This run uses the ASAP7 PDK with modified .lib files. The gates' delay, capacitance and power values were changed, so the results differ from those of the original ASAP7. The other PDK files (.lef, .gds, wire RC) are unchanged.

File: src/rtl/cke_ratio_gen_pkg.sv
// Shared definitions for the clock-enable ratio generator.
// Holds the controller state enumeration and the divide-ratio clamp helper.
package cke_ratio_gen_pkg;

  typedef enum logic [1:0] {
    ST_WAIT_LOCK = 2'd0,
    ST_SETTLE    = 2'd1,
    ST_RUN       = 2'd2
  } state_t;

  // Divide ratio minus one is kept within [1, max_m1]; a ratio of 1
  // would leave no room for a clock-enable phase pattern.
  function automatic int unsigned clamp_ratio_m1(input int unsigned raw_m1,
                                                 input int unsigned max_m1);
    if (raw_m1 == 0)
      return 1;
    else if (raw_m1 > max_m1)
      return max_m1;
    else
      return raw_m1;
  endfunction

endpackage

File: src/rtl/cke_ratio_generator_cke_channel.sv
// One clock-enable channel: pulses cke for one cycle after an edge at which
// the divider phase matches this channel's offset while running.
// Ports:
//   clk    - logic clock
//   rst    - asynchronous active-high reset
//   run    - divider is running this cycle
//   phase  - current divider phase
//   offset - phase at which this channel fires
//   cke    - registered one-cycle enable pulse
module cke_channel #(
  parameter int CW = 3
) (
  input  logic          clk,
  input  logic          rst,
  input  logic          run,
  input  logic [CW-1:0] phase,
  input  logic [CW-1:0] offset,
  output logic          cke
);

  // The phase never exceeds the active ratio, so an offset beyond it
  // simply never matches.
  always_ff @(posedge clk or posedge rst) begin
    if (rst)
      cke <= 1'b0;
    else
      cke <= run && (phase == offset);
  end

endmodule

File: src/rtl/cke_ratio_generator.sv
// Divided logic clock and clock-enable generator, gated on DCM lock.
// Ports:
//   int_logic_drm_clock - the single clock, all state on its rising edge
//   int_reset           - asynchronous active-high reset
//   dcm_locked          - lock status of the upstream DCM
//   ratio_m1            - requested divide ratio minus 1
//   ratio_load          - one-cycle strobe capturing ratio_m1
//   cke_offset          - per-channel firing phase, channel i at [i*CW +: CW]
//   divided_clock       - registered divided clock
//   cke                 - registered one-cycle enable pulses per channel
//   phase               - current divider phase
//   ready               - high while running
//   ratio_ack           - one-cycle pulse after a new ratio takes effect
//
// state        | meaning
// -------------+-----------------------------------------------
// ST_WAIT_LOCK | DCM not locked; outputs held at 0
// ST_SETTLE    | locked, counting down the settle time
// ST_RUN       | divider running, enables firing
module cke_ratio_generator
  import cke_ratio_gen_pkg::*;
#(
  parameter int MAX_RATIO      = 8,
  parameter int NUM_CKE        = 2,
  parameter int LOCK_WAIT      = 16,
  parameter int RESET_RATIO_M1 = 7,
  localparam int CW            = $clog2(MAX_RATIO)
) (
  input  logic                  int_logic_drm_clock,
  input  logic                  int_reset,
  input  logic                  dcm_locked,
  input  logic [CW-1:0]         ratio_m1,
  input  logic                  ratio_load,
  input  logic [NUM_CKE*CW-1:0] cke_offset,
  output logic                  divided_clock,
  output logic [NUM_CKE-1:0]    cke,
  output logic [CW-1:0]         phase,
  output logic                  ready,
  output logic                  ratio_ack
);

  localparam int SW = $clog2(LOCK_WAIT + 1);
  // The edge that first sees lock counts as one of the LOCK_WAIT cycles,
  // so the settle counter covers the remaining LOCK_WAIT-1 edges.
  localparam int SETTLE_LOAD = (LOCK_WAIT > 1) ? LOCK_WAIT - 2 : 0;
  localparam logic [CW:0] ONE_W = (CW + 1)'(1);

  state_t        state;
  logic [SW-1:0] settle_cnt;
  logic [CW-1:0] ratio_active;
  logic [CW-1:0] ratio_pend;
  logic          pend_valid;
  logic          run_now;
  logic          wrap;
  logic [CW:0]   half_period;

  // Losing lock takes effect at the same edge, so the run qualifier
  // already includes dcm_locked.
  assign run_now     = (state == ST_RUN) && dcm_locked;
  assign wrap        = run_now && (phase == ratio_active);
  assign half_period = ({1'b0, ratio_active} + ONE_W) >> 1;

  always_ff @(posedge int_logic_drm_clock or posedge int_reset) begin
    if (int_reset) begin
      state         <= ST_WAIT_LOCK;
      settle_cnt    <= '0;
      ratio_active  <= CW'(RESET_RATIO_M1);
      ratio_pend    <= CW'(RESET_RATIO_M1);
      pend_valid    <= 1'b0;
      phase         <= '0;
      divided_clock <= 1'b0;
      ready         <= 1'b0;
      ratio_ack     <= 1'b0;
    end else begin
      ratio_ack <= 1'b0;

      // A load coinciding with the wrap re-arms the pending flag, so it
      // waits for the next wrap while the older pending value applies now.
      if (ratio_load) begin
        ratio_pend <= CW'(clamp_ratio_m1(32'(ratio_m1), 32'(MAX_RATIO - 1)));
        pend_valid <= 1'b1;
      end else if (wrap) begin
        pend_valid <= 1'b0;
      end

      if (wrap && pend_valid) begin
        ratio_active <= ratio_pend;
        ratio_ack    <= 1'b1;
      end

      // Uses the ratio in force before any wrap-edge update.
      divided_clock <= run_now && ({1'b0, phase} < half_period);

      if (!dcm_locked) begin
        state      <= ST_WAIT_LOCK;
        settle_cnt <= '0;
        phase      <= '0;
        ready      <= 1'b0;
      end else begin
        case (state)
          ST_WAIT_LOCK: begin
            phase <= '0;
            if (LOCK_WAIT > 1) begin
              state      <= ST_SETTLE;
              settle_cnt <= SW'(SETTLE_LOAD);
              ready      <= 1'b0;
            end else begin
              state <= ST_RUN;
              ready <= 1'b1;
            end
          end
          ST_SETTLE: begin
            phase <= '0;
            if (settle_cnt == '0) begin
              state <= ST_RUN;
              ready <= 1'b1;
            end else begin
              settle_cnt <= settle_cnt - SW'(1);
            end
          end
          ST_RUN: begin
            ready <= 1'b1;
            phase <= wrap ? '0 : phase + CW'(1);
          end
          default: begin
            state      <= ST_WAIT_LOCK;
            settle_cnt <= '0;
            phase      <= '0;
            ready      <= 1'b0;
          end
        endcase
      end
    end
  end

  for (genvar i = 0; i < NUM_CKE; i++) begin : g_chan
    cke_channel #(.CW(CW)) u_chan (
      .clk    (int_logic_drm_clock),
      .rst    (int_reset),
      .run    (run_now),
      .phase  (phase),
      .offset (cke_offset[i*CW +: CW]),
      .cke    (cke[i])
    );
  end

endmodule

File: config.mk
export PLATFORM = asap7
export DESIGN_NAME = cke_ratio_generator
export DESIGN_NICKNAME = d
export VERILOG_FILES = /design/src/rtl/cke_ratio_gen_pkg.sv /design/src/rtl/cke_ratio_generator_cke_channel.sv /design/src/rtl/cke_ratio_generator.sv
export SDC_FILE = /design/constraint.sdc
export NUM_CORES = 1
export LEC_CHECK = 0
export ABC_AREA = 1
export BC_NLDM_LIB_FILES = /design/modified/asap7sc7p5t_AO_RVT_FF_nldm_211120.lib /design/modified/asap7sc7p5t_INVBUF_RVT_FF_nldm_220122.lib /design/modified/asap7sc7p5t_OA_RVT_FF_nldm_211120.lib /design/modified/asap7sc7p5t_SIMPLE_RVT_FF_nldm_211120.lib /design/modified/asap7sc7p5t_SEQ_RVT_FF_nldm_220123.lib
export BUFFER_PORTS_ARGS = -buffer_cell BUFx2_ASAP7_75t_R
export CAP_MARGIN = 20
export CORE_MARGIN = 2
export CORE_UTILIZATION = 58
export CORNER = BC
export DETAILED_ROUTE_END_ITERATION = 6
export GPL_ROUTABILITY_DRIVEN = 1
export HOLD_SLACK_MARGIN = 3.0
export PLACE_DENSITY = 0.82
export RECOVER_POWER = 25
export SYNTH_ARGS = -nofsm -noshare
export SYNTH_HDL_FRONTEND = slang
export SYNTH_HIERARCHICAL = 1
export SYNTH_MINIMUM_KEEP_SIZE = 0
export SYNTH_SLANG_ARGS = --single-unit
File: constraint.sdc
# times in ps, capacitances in fF
create_clock -name int_logic_drm_clock -period 610 [get_ports int_logic_drm_clock]
set_input_delay 30.5 -clock int_logic_drm_clock [delete_from_list [all_inputs] [get_ports int_logic_drm_clock]]
set_output_delay 30.5 -clock int_logic_drm_clock [all_outputs]
set_load 5 [all_outputs]
File: asap7_excerpts/config.mk
# Some lines of asap7/config.mk
# A value set with ?= is a default, which the design's own settings replace.
export DONT_USE_CELLS          = *x1p*_ASAP7* *xp*_ASAP7*
export DONT_USE_CELLS          += SDF* ICG*
export IO_PLACER_H             ?= M4
export IO_PLACER_V             ?= M5
export MIN_ROUTING_LAYER       ?= M2
export MIN_CLK_ROUTING_LAYER   ?= M4
export MAX_ROUTING_LAYER       ?= M7
File: asap7_excerpts/tech.lef
# Some lines of asap7/lef/asap7_tech_1x_201209.lef
LAYER M1
  TYPE ROUTING ;
  DIRECTION VERTICAL ;
  PITCH 0.036 ;
  WIDTH 0.018 ;
END M1
LAYER M2
  TYPE ROUTING ;
  DIRECTION HORIZONTAL ;
  WIDTH 0.018 ;
  PITCH 0.045 0.036 ;
END M2
LAYER M3
  TYPE ROUTING ;
  DIRECTION VERTICAL ;
  PITCH 0.036 ;
  WIDTH 0.018 ;
END M3
LAYER M4
  TYPE ROUTING ;
  DIRECTION HORIZONTAL ;
  PITCH 0.048 ;
  WIDTH 0.024 ;
END M4
LAYER M5
  TYPE ROUTING ;
  DIRECTION VERTICAL ;
  PITCH 0.048 ;
  WIDTH 0.024 ;
END M5
LAYER M6
  TYPE ROUTING ;
  DIRECTION HORIZONTAL ;
  PITCH 0.064 ;
  WIDTH 0.032 ;
END M6
LAYER M7
  TYPE ROUTING ;
  DIRECTION VERTICAL ;
  PITCH 0.064 ;
  WIDTH 0.032 ;
  TYPE ROUTING ;
  DIRECTION VERTICAL ;
END M7
# Some lines of asap7/lef/asap7sc7p5t_28_R_1x_220121a.lef
SITE asap7sc7p5t
  CLASS CORE ;
  SIZE 0.054 BY 0.270 ;
END asap7sc7p5t
File: asap7_excerpts/setRC.tcl
# Some lines of asap7/setRC.tcl
# kohm/um and fF/um, for estimates until the routed wires are extracted.
set_layer_rc -layer M2 -resistance 4.62311E-02 -capacitance 1.84542E-01
set_layer_rc -layer M3 -resistance 3.63251E-02 -capacitance 1.53955E-01
set_layer_rc -layer M4 -resistance 2.03083E-02 -capacitance 1.89434E-01
set_layer_rc -layer M5 -resistance 1.93005E-02 -capacitance 1.71593E-01
set_layer_rc -layer M6 -resistance 1.18619E-02 -capacitance 1.76146E-01
set_layer_rc -layer M7 -resistance 1.25311E-02 -capacitance 1.47030E-01
set_wire_rc -signal -resistance 3.23151E-02 -capacitance 1.73323E-01
set_wire_rc -clock -resistance 5.13971E-02 -capacitance 1.44549E-01
File: asap7_excerpts/modified/cells.lib
/* modified .lib (not the original values) */
/* Excerpt of the modified library that the flow read. Cells: for some kinds of gate, the type with
   the most total area after synthesis. Some cells of the worst setup path after layout are
   included. Delay tables are given for some arcs of that path, cut to the rows and columns near its
   slews and loads. Further tables are examples, with their first few index points only. Units and
   nominal conditions, the same in each file, are given once. Everything else is left out. */
/* /design/modified/asap7sc7p5t_AO_RVT_FF_nldm_211120.lib (modified) */
library (asap7sc7p5t_AO_RVT_FF_nldm_211120) {
  delay_model : table_lookup;
  capacitive_load_unit (1,ff);
  leakage_power_unit : "1pW";
  time_unit : "1ps";
  voltage_unit : "1V";
  nom_voltage : 0.77;
  lu_table_template (delay_template_7x7_x1) {
    variable_1 : input_net_transition;
    variable_2 : total_output_net_capacitance;
  }
  cell (AO21x1_ASAP7_75t_R) {
    area : 0.08748;
    leakage_power () {
      value : 65.6121;
    }
    pin (Y) {
      direction : output;
      function : "(A1 * A2) + (B)";
      max_capacitance : 46.08;
      timing () {
        related_pin : "A1";
        timing_sense : positive_unate;
        timing_type : combinational;
        cell_rise (delay_template_7x7_x1) {
          index_1 ("5, 10");
          index_2 ("0.72, 1.44, 2.88");
          values ( \
            "12.9208, 15.3044, 19.5738", \
            "13.8408, 16.2283, 20.492" \
          );
        }
      }
    }
    pin (A1) {
      direction : input;
      capacitance : 0.607608;
    }
    pin (A2) {
      direction : input;
      capacitance : 0.62149;
    }
    pin (B) {
      direction : input;
      capacitance : 0.621774;
    }
  }
}
/* /design/modified/asap7sc7p5t_INVBUF_RVT_FF_nldm_220122.lib (modified) */
library (asap7sc7p5t_INVBUF_RVT_FF_nldm_211120) {
  lu_table_template (delay_template_7x7_x1) {
    variable_1 : input_net_transition;
    variable_2 : total_output_net_capacitance;
  }
  power_lut_template (power_template_7x7_x1) {
    variable_1 : input_transition_time;
    variable_2 : total_output_net_capacitance;
  }
  cell (BUFx2_ASAP7_75t_R) {
    area : 0.0729;
    pin (Y) {
      direction : output;
      function : "A";
      max_capacitance : 92.16;
      timing () {
        related_pin : "A";
        timing_sense : positive_unate;
        timing_type : combinational;
        cell_rise (delay_template_7x7_x1) {
          index_1 ("40, 80, 160");
          index_2 ("2.88, 5.76");
          values ( \
            "34.0805, 40.1173", \
            "41.3092, 47.4872", \
            "50.5651, 57.0466" \
          );
        }
      }
    }
    pin (A) {
      direction : input;
      capacitance : 0.600124;
    }
  }
  cell (BUFx6f_ASAP7_75t_R) {
    area : 0.1458;
    leakage_power () {
      value : 177.432;
    }
    pin (Y) {
      direction : output;
      function : "A";
      max_capacitance : 184.32;
    }
    pin (A) {
      direction : input;
      capacitance : 1.38649;
    }
  }
  cell (INVx1_ASAP7_75t_R) {
    area : 0.04374;
    leakage_power () {
      value : 26.7453;
    }
    pin (Y) {
      direction : output;
      function : "!A";
      max_capacitance : 46.08;
      timing () {
        related_pin : "A";
        timing_sense : negative_unate;
        timing_type : combinational;
        cell_rise (delay_template_7x7_x1) {
          index_1 ("40, 80, 160");
          index_2 ("5.76, 11.52");
          values ( \
            "42.546, 63.7742", \
            "57.2726, 82.974", \
            "77.7004, 112.03" \
          );
        }
      }
      internal_power () {
        related_pin : "A";
        rise_power (power_template_7x7_x1) {
          index_1 ("5, 10, 20");
          index_2 ("0.72, 1.44, 2.88");
          values ( \
            "0.134258, 0.138273, 0.141568", \
            "0.129267, 0.131684, 0.13413", \
            "0.131011, 0.131955, 0.132743" \
          );
        }
      }
    }
    pin (A) {
      direction : input;
      capacitance : 0.663205;
    }
  }
}
/* /design/modified/asap7sc7p5t_OA_RVT_FF_nldm_211120.lib (modified) */
library (asap7sc7p5t_OA_RVT_FF_nldm_211120) {
  lu_table_template (delay_template_7x7_x1) {
    variable_1 : input_net_transition;
    variable_2 : total_output_net_capacitance;
  }
  cell (OAI21x1_ASAP7_75t_R) {
    area : 0.11664;
    leakage_power () {
      value : 111.721;
    }
    pin (Y) {
      direction : output;
      function : "(!A1 * !A2) + (!B)";
      max_capacitance : 46.08;
      timing () {
        related_pin : "A1";
        timing_sense : negative_unate;
        timing_type : combinational;
        cell_rise (delay_template_7x7_x1) {
          index_1 ("5, 10");
          index_2 ("0.72, 1.44");
          values ( \
            "7.6241, 9.54004", \
            "9.12952, 11.0154" \
          );
        }
      }
    }
    pin (A1) {
      direction : input;
      capacitance : 1.52423;
    }
    pin (A2) {
      direction : input;
      capacitance : 1.32707;
    }
    pin (B) {
      direction : input;
      capacitance : 1.69603;
    }
  }
}
/* /design/modified/asap7sc7p5t_SIMPLE_RVT_FF_nldm_211120.lib (modified) */
library (asap7sc7p5t_SIMPLE_RVT_FF_nldm_250407) {
  lu_table_template (delay_template_7x7) {
    variable_1 : input_net_transition;
    variable_2 : total_output_net_capacitance;
  }
  power_lut_template (power_template_7x7) {
    variable_1 : input_transition_time;
    variable_2 : total_output_net_capacitance;
  }
  cell (AND3x2_ASAP7_75t_R) {
    area : 0.10206;
    cell_leakage_power : 113.272;
    leakage_power () {
      value : 113.272;
    }
    pin (Y) {
      direction : output;
      function : "(A * B * C)";
      max_capacitance : 92.16;
      timing () {
        related_pin : "A";
        timing_sense : positive_unate;
        timing_type : combinational;
        cell_rise (delay_template_7x7) {
          index_1 ("5, 10");
          index_2 ("1.44, 2.88");
          values ( \
            "26.7176, 30.6704", \
            "28.4633, 32.4165" \
          );
        }
      }
    }
    pin (A) {
      direction : input;
      capacitance : 0.791492;
    }
    pin (B) {
      direction : input;
      capacitance : 0.740925;
    }
    pin (C) {
      direction : input;
      capacitance : 0.781077;
    }
  }
  cell (NAND2x1_ASAP7_75t_R) {
    area : 0.08748;
    cell_leakage_power : 98.5808;
    leakage_power () {
      value : 98.5808;
    }
    pin (Y) {
      direction : output;
      function : "(!A) + (!B)";
      max_capacitance : 46.08;
      timing () {
        related_pin : "A";
        timing_sense : negative_unate;
        timing_type : combinational;
        cell_rise (delay_template_7x7) {
          index_1 ("5, 10");
          index_2 ("0.72, 1.44");
          values ( \
            "8.76308, 11.0256", \
            "10.6152, 12.8913" \
          );
        }
      }
    }
    pin (A) {
      direction : input;
      capacitance : 1.15451;
    }
    pin (B) {
      direction : input;
      capacitance : 1.15619;
    }
  }
  cell (NOR2x1_ASAP7_75t_R) {
    area : 0.08748;
    cell_leakage_power : 47.2491;
    leakage_power () {
      value : 47.2491;
    }
    pin (Y) {
      direction : output;
      function : "(!A * !B)";
      max_capacitance : 46.08;
      timing () {
        related_pin : "A";
        timing_sense : negative_unate;
        timing_type : combinational;
        cell_rise (delay_template_7x7) {
          index_1 ("5, 10, 20");
          index_2 ("0.72, 1.44, 2.88");
          values ( \
            "7.89409, 10.0919, 14.3906", \
            "9.31204, 11.58, 15.9002", \
            "11.1388, 13.8429, 18.6433" \
          );
        }
      }
      internal_power () {
        related_pin : "B";
        rise_power (power_template_7x7) {
          index_1 ("5, 10");
          index_2 ("0.72, 1.44, 2.88");
          values ( \
            "0.466222, 0.476996, 0.485662", \
            "0.454242, 0.463178, 0.474953" \
          );
        }
      }
    }
    pin (A) {
      direction : input;
      capacitance : 1.34001;
    }
    pin (B) {
      direction : input;
      capacitance : 1.35815;
    }
  }
  cell (TIEHIx1_ASAP7_75t_R) {
    area : 0.04374;
    cell_leakage_power : 0.657283;
    leakage_power () {
      value : 0.657283;
    }
    pin (H) {
      direction : output;
      function : "1";
    }
  }
  cell (XNOR2x1_ASAP7_75t_R) {
    area : 0.17496;
    cell_leakage_power : 106.176;
    leakage_power () {
      value : 106.176;
    }
    pin (Y) {
      direction : output;
      function : "(A * B) + (!A * !B)";
      max_capacitance : 46.08;
      timing () {
        related_pin : "A";
        timing_sense : non_unate;
        timing_type : combinational;
        cell_rise (delay_template_7x7) {
          index_1 ("5, 10, 20");
          index_2 ("0.72, 1.44, 2.88");
          values ( \
            "9.26675, 11.7429, 16.501", \
            "11.2269, 13.6564, 18.4106", \
            "14.322, 17.3338, 22.4139" \
          );
        }
      }
    }
    pin (A) {
      direction : input;
      capacitance : 2.21921;
    }
    pin (B) {
      direction : input;
      capacitance : 2.243;
    }
  }
}
/* /design/modified/asap7sc7p5t_SEQ_RVT_FF_nldm_220123.lib (modified) */
library (asap7sc7p5t_SEQ_RVT_FF_nldm_220123) {
  lu_table_template (delay_template_7x7) {
    variable_1 : input_net_transition;
    variable_2 : total_output_net_capacitance;
  }
  power_lut_template (passive_power_template_7x1) {
    variable_1 : input_transition_time;
  }
  cell (DFFASRHQNx1_ASAP7_75t_R) {
    area : 0.37908;
    leakage_power () {
      value : 154.444;
    }
    pin (QN) {
      direction : output;
      function : "IQN";
      max_capacitance : 46.08;
      timing () {
        related_pin : "CLK";
        timing_sense : non_unate;
        timing_type : rising_edge;
        cell_fall (delay_template_7x7) {
          index_1 ("20, 40, 80");
          index_2 ("1.44, 2.88, 5.76");
          values ( \
            "74.3247, 84.8245, 100.812", \
            "81.2084, 91.6929, 107.693", \
            "90.352, 100.843, 116.835" \
          );
        }
      }
    }
    pin (CLK) {
      direction : input;
      capacitance : 0.483026;
      internal_power () {
        when : "(!D * !RESETN * !SETN * !QN)";
        rise_power (passive_power_template_7x1) {
          index_1 ("5, 10");
          values ( \
            "0.257565, 0.253838" \
          );
        }
      }
    }
    pin (D) {
      direction : input;
      capacitance : 0.598492;
    }
    pin (RESETN) {
      direction : input;
      capacitance : 0.770793;
    }
    pin (SETN) {
      direction : input;
      capacitance : 1.11788;
    }
    ff (IQN,IQNN) {
      clear : "!SETN";
      clocked_on : "CLK";
      next_state : "!D";
      preset : "!RESETN";
    }
  }
}
# results with the modified .lib
# Yosys cells after proc, flatten, opt, wreduce, memory -nomap -nowiden
# Index checks and enable logic that the tools add are counted.
[word_totals]
register_bits = 22
latchBits = 0
ramBits = 0
rom_bits = 0
input_bits = 13
output_inout_bits = 8
wordCells = 51
n_memories = 0
[classes]
add_sub_neg = 3
mul = 0
div_mod_pow = 0
n_lt_le_gt_ge = 1
n_eq_ne = 8
shift = 0
muxes = 16
bitwise = 0
reduce_logical = 12
[op_table]
columns = ["operator", "n"]
rows = [
  ["5-bit one-hot mux with 3 select lines", 1],
  ["3-bit two-way mux", 4],
  ["5-bit two-way mux", 2],
  ["3-bit == test", 3],
  ["1-bit logical AND", 6],
  ["3-bit inequality test, second input constant", 2],
  ["2-bit one-hot mux with 3 select lines", 1],
  ["5-bit logical NOT", 1],
  ["1-bit two-way mux", 5],
  ["5-bit by 1-bit subtractor with 5-bit output, second input constant", 1],
  ["3-bit by 1-bit adder with 4-bit output, second input constant", 1],
  ["2-bit two-way mux", 2],
  ["2-bit AND reduction", 2],
  ["3-bit by 1-bit adder with 3-bit output, second input constant", 1],
  ["3-bit logical NOT", 1],
  ["3-bit less-than comparator", 1],
  ["2-bit by 1-bit == test with 1-bit output, second input constant", 1],
  ["2-bit == test, second input constant", 1],
  ["2-bit logical NOT", 1],
  ["2-bit inequality test, second input constant", 1],
  ["1-bit one-hot mux with 2 select lines", 1],
  ["2-bit nonzero test", 1],
]

# Longest topological paths before layout
[depth]
ltp_word = 6
ltp_mapped = 7

# By module
# The synthesis kept the hierarchy.
[by_module_without_submodules]
columns = ["module", "instances", "cells_each", "area_each_um2"]
rows = [
  ["cke_ratio_generator", 1, 108, 15.761],
  ["cke_channel", 2, 10, 1.298],
]

# Least setup slack after synthesis
# OpenSTA, ideal clock, no wires.
[synth_path]
kind = "register to register"
startpoint = "register settle_cnt[0]"
endpoint = "register settle_cnt[1]"
setup_time_ps = 24.5
arrival_ps = 225.4
required_time_ps = 585.5
slack_ps = 360.1
stages_incl_launch_ff = 7
path_buffers = 0
path_cell_list = "DFFASRHQNx1 NAND2x2 NOR2x1 NAND2x2 OAI21x1 NAND2x1 OA21x2"
[synth_via]
elab_chain_len = 4
[synth_lines]
columns = ["item", "line_no", "text"]
rows = [
  ["start: declaration", "cke_ratio_generator.sv:49", "logic [SW-1:0] settle_cnt;"],
  ["start signal: assignment", "cke_ratio_generator.sv:105", "settle_cnt <= SW'(SETTLE_LOAD);"],
  ["start signal: assignment", "cke_ratio_generator.sv:118", "settle_cnt <= settle_cnt - SW'(1);"],
  ["5-bit by 1-bit subtractor with 5-bit output", "cke_ratio_generator.sv:118", ""],
  ["5-bit two-way mux", "cke_ratio_generator.sv:114", "if (settle_cnt == '0) begin"],
  ["5-bit one-hot mux with 3 select lines", "cke_ratio_generator.sv:100", "case (state)"],
  ["5-bit two-way mux", "cke_ratio_generator.sv:94", "if (!dcm_locked) begin"],
]
# Parallel ways exist; a longest one is shown, timed or not. The select of a mux whose other input is x is not followed.
# A chain may end at the register's enable or synchronous reset.

# Worst setup path after layout
[layout_path]
startpoint = "register phase[0]"
endpoint = "output port phase[0]"
[layout_rtl]
columns = ["item", "line_no", "text"]
rows = [
  ["start: declaration", "cke_ratio_generator.sv:37", "output logic [CW-1:0] phase,"],
  ["start signal: assignment", "cke_ratio_generator.sv:123", "phase <= wrap ? '0 : phase + CW'(1);"],
]
# No word-level cell between the ends.

# The excerpt's cells in the synthesized netlist
[synth_cell_usage]
columns = ["lib_cell", "n", "area_um2"]
rows = [
  ["DFFASRHQNx1", 22, 8.340],
  ["NOR2x1", 14, 1.225],
  ["INVx1", 24, 1.050],
  ["NAND2x1", 12, 1.050],
  ["XNOR2x1", 6, 1.050],
  ["OAI21x1", 7, 0.816],
  ["AO21x1", 8, 0.700],
  ["BUFx6f", 1, 0.146],
  ["TIEHIx1", 3, 0.131],
  ["AND3x2", 1, 0.102],
  ["BUFx2", 1, 0.073],
  ["other types (14)", 29, 3.674],
  ["total", 128, 18.356],
]

# Slew, load and delay along the final worst setup path
# Extracted parasitics: loads include the wires, and delays are computed at the effective capacitance, not at the whole load.
[layout_launch]
kind = "register to output"
launch_clk_at_ps = 51.7
[layout_path_arcs]
columns = ["lib_cell", "arc", "edge_in_out", "input_wire_delay_ps", "input_slew_ps", "load_cap_fF", "arc_delay_ps"]
rows = [
  ["DFFASRHQNx1", "CLK->QN", "rise->fall", 0.0, 36.7, 4.65, 100.3],
  ["INVx1", "A->Y", "fall->rise", 0.1, 61.7, 9.48, 65.4],
  ["BUFx2", "A->Y", "rise->rise", 0.5, 96.6, 5.17, 47.9],
]
[layout_capture]
arrival_ps = 266.6
required_time_ps = 579.5
slack_ps = 312.9

# results with the modified .lib
==> results.md <==
Synthesis:
- Yosys printed 34 warnings.
- After synthesis the netlist holds a flip-flop and latch count of 22.
- The top cell type by total area after synthesis is DFFASRHQNx1_ASAP7_75t_R.
- The post-synthesis area per instance is 0.143 sq um.
- The netlist uses 25 different library cells.
- The synthesized netlist occupies a cell area of 18.4 sq um.
- In the post-synthesis netlist, the biggest area contributors are DFFASRHQNx1_ASAP7_75t_R 45%, NOR2x1_ASAP7_75t_R 6.7%, INVx1_ASAP7_75t_R 5.7%.
- The share of the synthesized area in the top cell type is 0.454.
- The cell count after synthesis came out at 128.
- For this run, the register share of the synthesized area comes to 0.454.

Placement:
- The number of instances in the placed design is 204.
- At the end of routability-driven placement, the weighted congestion stood at 0.520.
- The cell area after placement is 21.5 sq um.
- Before CTS, the worst setup slack after placement is 349 ps.
- The HPWL after detailed placement is 250 um.
- The total of buffers placed on input and output ports is 20.

Critical path:
- Along the worst path, the maximum fanout reaches 6.
- The stage delay of the slowest cell on the critical path is 100 ps.
- STA classifies the critical path startpoint as a flip-flop.
- For the worst setup path, the data arrival time is 267 ps.
- The required time of the critical path is 580 ps.
- The worst setup path is of the flip-flop to output port kind.
- The cell at the slowest stage of the critical path is DFFASRHQNx1_ASAP7_75t_R.
- Walking the worst path, the cells encountered are INVx1 > BUFx2.
- STA classifies the critical path endpoint as an output port.

STA:
- The portion of the clock cycle consumed by the worst path in the final layout is 0.487.
- In this run the tightest slew margin relative to its limit is 0.462.
- The routed design could run at a clock period as short as 297 ps.
- The number of slew-limit violations in the final report was 0.
- Timing would allow up to 3.37 GHz.
- Clock skew on the completed layout was measured at 4.35 ps.
- After layout, the worst setup slack is 313 ps.
- The hold violation count in the final report came to 0.
- The transition time at the pin with the least slew margin is 172 ps.
- The setup TNS after final layout is 0 ps.
- Setup repair after global routing left no endpoint under its margin.
- Setup violations remaining at the end of the flow were counted as 0.

Cells and area:
- The finished layout cell area is 23.4 sq um.
- The area growth from synthesis to final layout is 27.2%.
- 0 antenna diodes ended up in the layout.
- The layout cell share with drive strength beyond 1 is 0.340.
- The finished layout holds 228 standard cells, fillers aside.
- The net count of the finished layout is 202.
- Once layout is complete, the utilization of the core stands at 0.778.
- The combined area of the multi-input logic cells is 8.28 sq um.
- The layout has 143 filler cells.
- Registers take 8.34 sq um.

Floorplan:
- Row generation in the floorplan step produced 20 rows.
- The height of the die is 9.63 um.
- The die covers 92.6 sq um.
- The initial cell density of the core is 0.611.
- Measured along the x axis, the die boundary spans 9.63 um.
- The I/O pin count is 21.
- The core outline area is 30.0 sq um.

Detailed routing:
- The remaining design rule violation count is 0.
- After detailed routing, the total wire length is 309 um.
- The wire length per cell is 1.36 um.
- The first-pass iteration count of the detailed router is 3.
- For this block, the via count after detailed routing is 1165.
- The detailed router finished its first iteration with 12 violations.
- The final antenna-violating net count is 0.
- The routed via count divided by cell count is 5.11.

Clock network:
- Post-CTS timing repair inserted 0 buffers for setup.
- The clock tree from TritonCTS is built.
- The maximum root-to-sink buffer count is 2.
- The number of H-tree levels is 1.
- After clock tree synthesis, the clock-pin slew on the worst setup and hold paths is 39 ps.
- The number of sinks on the clock net is 22.
- In this run the clock root is driven by a BUFx2_ASAP7_75t_R.
- Counting the buffers created by CTS gives 3.
- The clock insertion delay at the later pin of the skew report is 53 ps.

Power:
- The peak supply drop is 5.09 mV.
- Dividing total power by cell area gives a power density of 7840 mW/mm^2.
- For this design the static power due to leakage is 10.3 nW.

Flow run:
- Across the run, the number of max-cap violations was 0.

Global route:
- The aggregate global routing overflow is 0.
- Across every metal layer, demand over resource in global routing totals 0.0456.
- The maximum number of pins on one net before global-route repair is 21.
- The via count of the first global-routing pass is 1235.
- The first global-routing pass estimated 543 um of wire.

Status:
- The run finished with clean final reports.

Hold path:
- The path class of the tightest hold or removal check is input port to flip-flop.
[flip-flops by register name (all words and copies together), names as in the netlist]
name,count
divided_clock,1
ratio_ack,1
state,2
g_chan.u_chan/cke,2
phase,3
ratio_active,3
ready,1
ratio_pend,3
settle_cnt,5
pend_valid,1
[routing by layer]
layer  vias to the layer above  wire length (um)  track usage
M7                           -                 0            0
M6                           0                 0            0
M5                           0                13       0.0186
M4                          12                21       0.0152
M3                          37               166        0.101
M2                         642               107       0.0868
M1                         474                 -            -
[cell usage after synthesis (all sizes together)]
| master | number |
|---|---|
| BUF | 3 |
| NOR2 | 14 |
| AO21 | 10 |
| XOR2 | 5 |
| NAND3 | 2 |
| OA211 | 1 |
| NAND2 | 14 |
| AO221 | 1 |
| INV | 26 |
| TIEHI | 3 |
| AOI21 | 3 |
| AND2 | 1 |
| AND3 | 2 |
| XNOR2 | 6 |
| DFFASRHQN | 22 |
| OAI21 | 7 |
| OA21 | 6 |
| NOR3 | 2 |
[critical path, delay by kind of cell, from the launching register on]
family,cells,cell delay (ps)
buffers and inverters,2,113
DFF,1,100
[timing repair]
item                                    in CTS  in global routing
endpoints found under the setup margin       0                  0
hold buffers                                20                  0
endpoints found under the hold margin        8                  0
gates resized for setup                      0                  0
[cells by family after synthesis]
kind of cell              after synthesis  share of synthesized area
AOI/OAI and AO/OA                      28                      0.160
xor gates and xnor gates               11                      0.101
buffers and inverters                  29                     0.0874
DFF                                    22                      0.454
other                                   3                    0.00715
and+or+nand+nor                        35                      0.190
[metrics by stage]
step	total power, mW	hold slack (ps)
after global placement	0.153	27.8
after CTS	0.184	6.82
final	0.183	7.22
after floorplan	0.146	5.55
after detailed placement	0.156	28.3
after global routing	0.190	7.12
[power by group]
part / internal, mW / switching [mW] / total (mW)
Clock: 0.0106 / 0.0159 / 0.0265
Sequential: 0.0456 / 0.0184 / 0.0639
Combinational: 0.0422 / 0.0504 / 0.0927
[cells in the final DEF, fill, tap and decap left out]
cell type,netlist,routed
AND2x2_ASAP7_75t_R,1,1
OA21x2_ASAP7_75t_R,6,6
INVx1_ASAP7_75t_R,24,24
AO221x1_ASAP7_75t_R,1,1
INVx5_ASAP7_75t_R,1,1
TIEHIx1_ASAP7_75t_R,3,22
XOR2x2_ASAP7_75t_R,5,5
DFFASRHQNx1_ASAP7_75t_R,22,22
XNOR2x1_ASAP7_75t_R,6,6
NAND2x1_ASAP7_75t_R,12,12
AND3x1_ASAP7_75t_R,1,1
OA211x2_ASAP7_75t_R,1,1
OAI21x1_ASAP7_75t_R,7,7
INVx8_ASAP7_75t_R,1,1
NAND3x1_ASAP7_75t_R,2,2
NOR2x1_ASAP7_75t_R,14,14
BUFx2_ASAP7_75t_R,1,43
AO21x1_ASAP7_75t_R,8,8
NAND2x2_ASAP7_75t_R,2,2
AOI21x1_ASAP7_75t_R,3,3
AO21x2_ASAP7_75t_R,2,2
BUFx8_ASAP7_75t_R,0,1
NOR3x1_ASAP7_75t_R,2,2
AND3x2_ASAP7_75t_R,1,1
[final cells by class]
class / count / share of cell area
flip-flops and latches: 22 / 0.357
multi-input cells: 74 / 0.355
repair buffers: 40 / 0.125
inverters: 26 / 0.0556
well taps: 40 / 0.0499
tie cells: 22 / 0.0412
clock buffers: 4 / 0.0169
[path summary, 6_finish.rpt]
kind,start,endpoint,slack [ps],cells after the start
worst max-delay path,phase[0],phase[0],313,2
worst min-delay path,dcm_locked,settle_cnt[3],7,4
max in group asynchronous,int_reset,ratio_active[0],477,4
min in group asynchronous,int_reset,g_chan[0].u_chan/cke,20,5
worst max register to register,phase[0],g_chan[0].u_chan/cke,329,6
worst min register to register,ratio_pend[1],ratio_active[1],64,1
No activity file was read; power rests on OpenSTA's default activity.
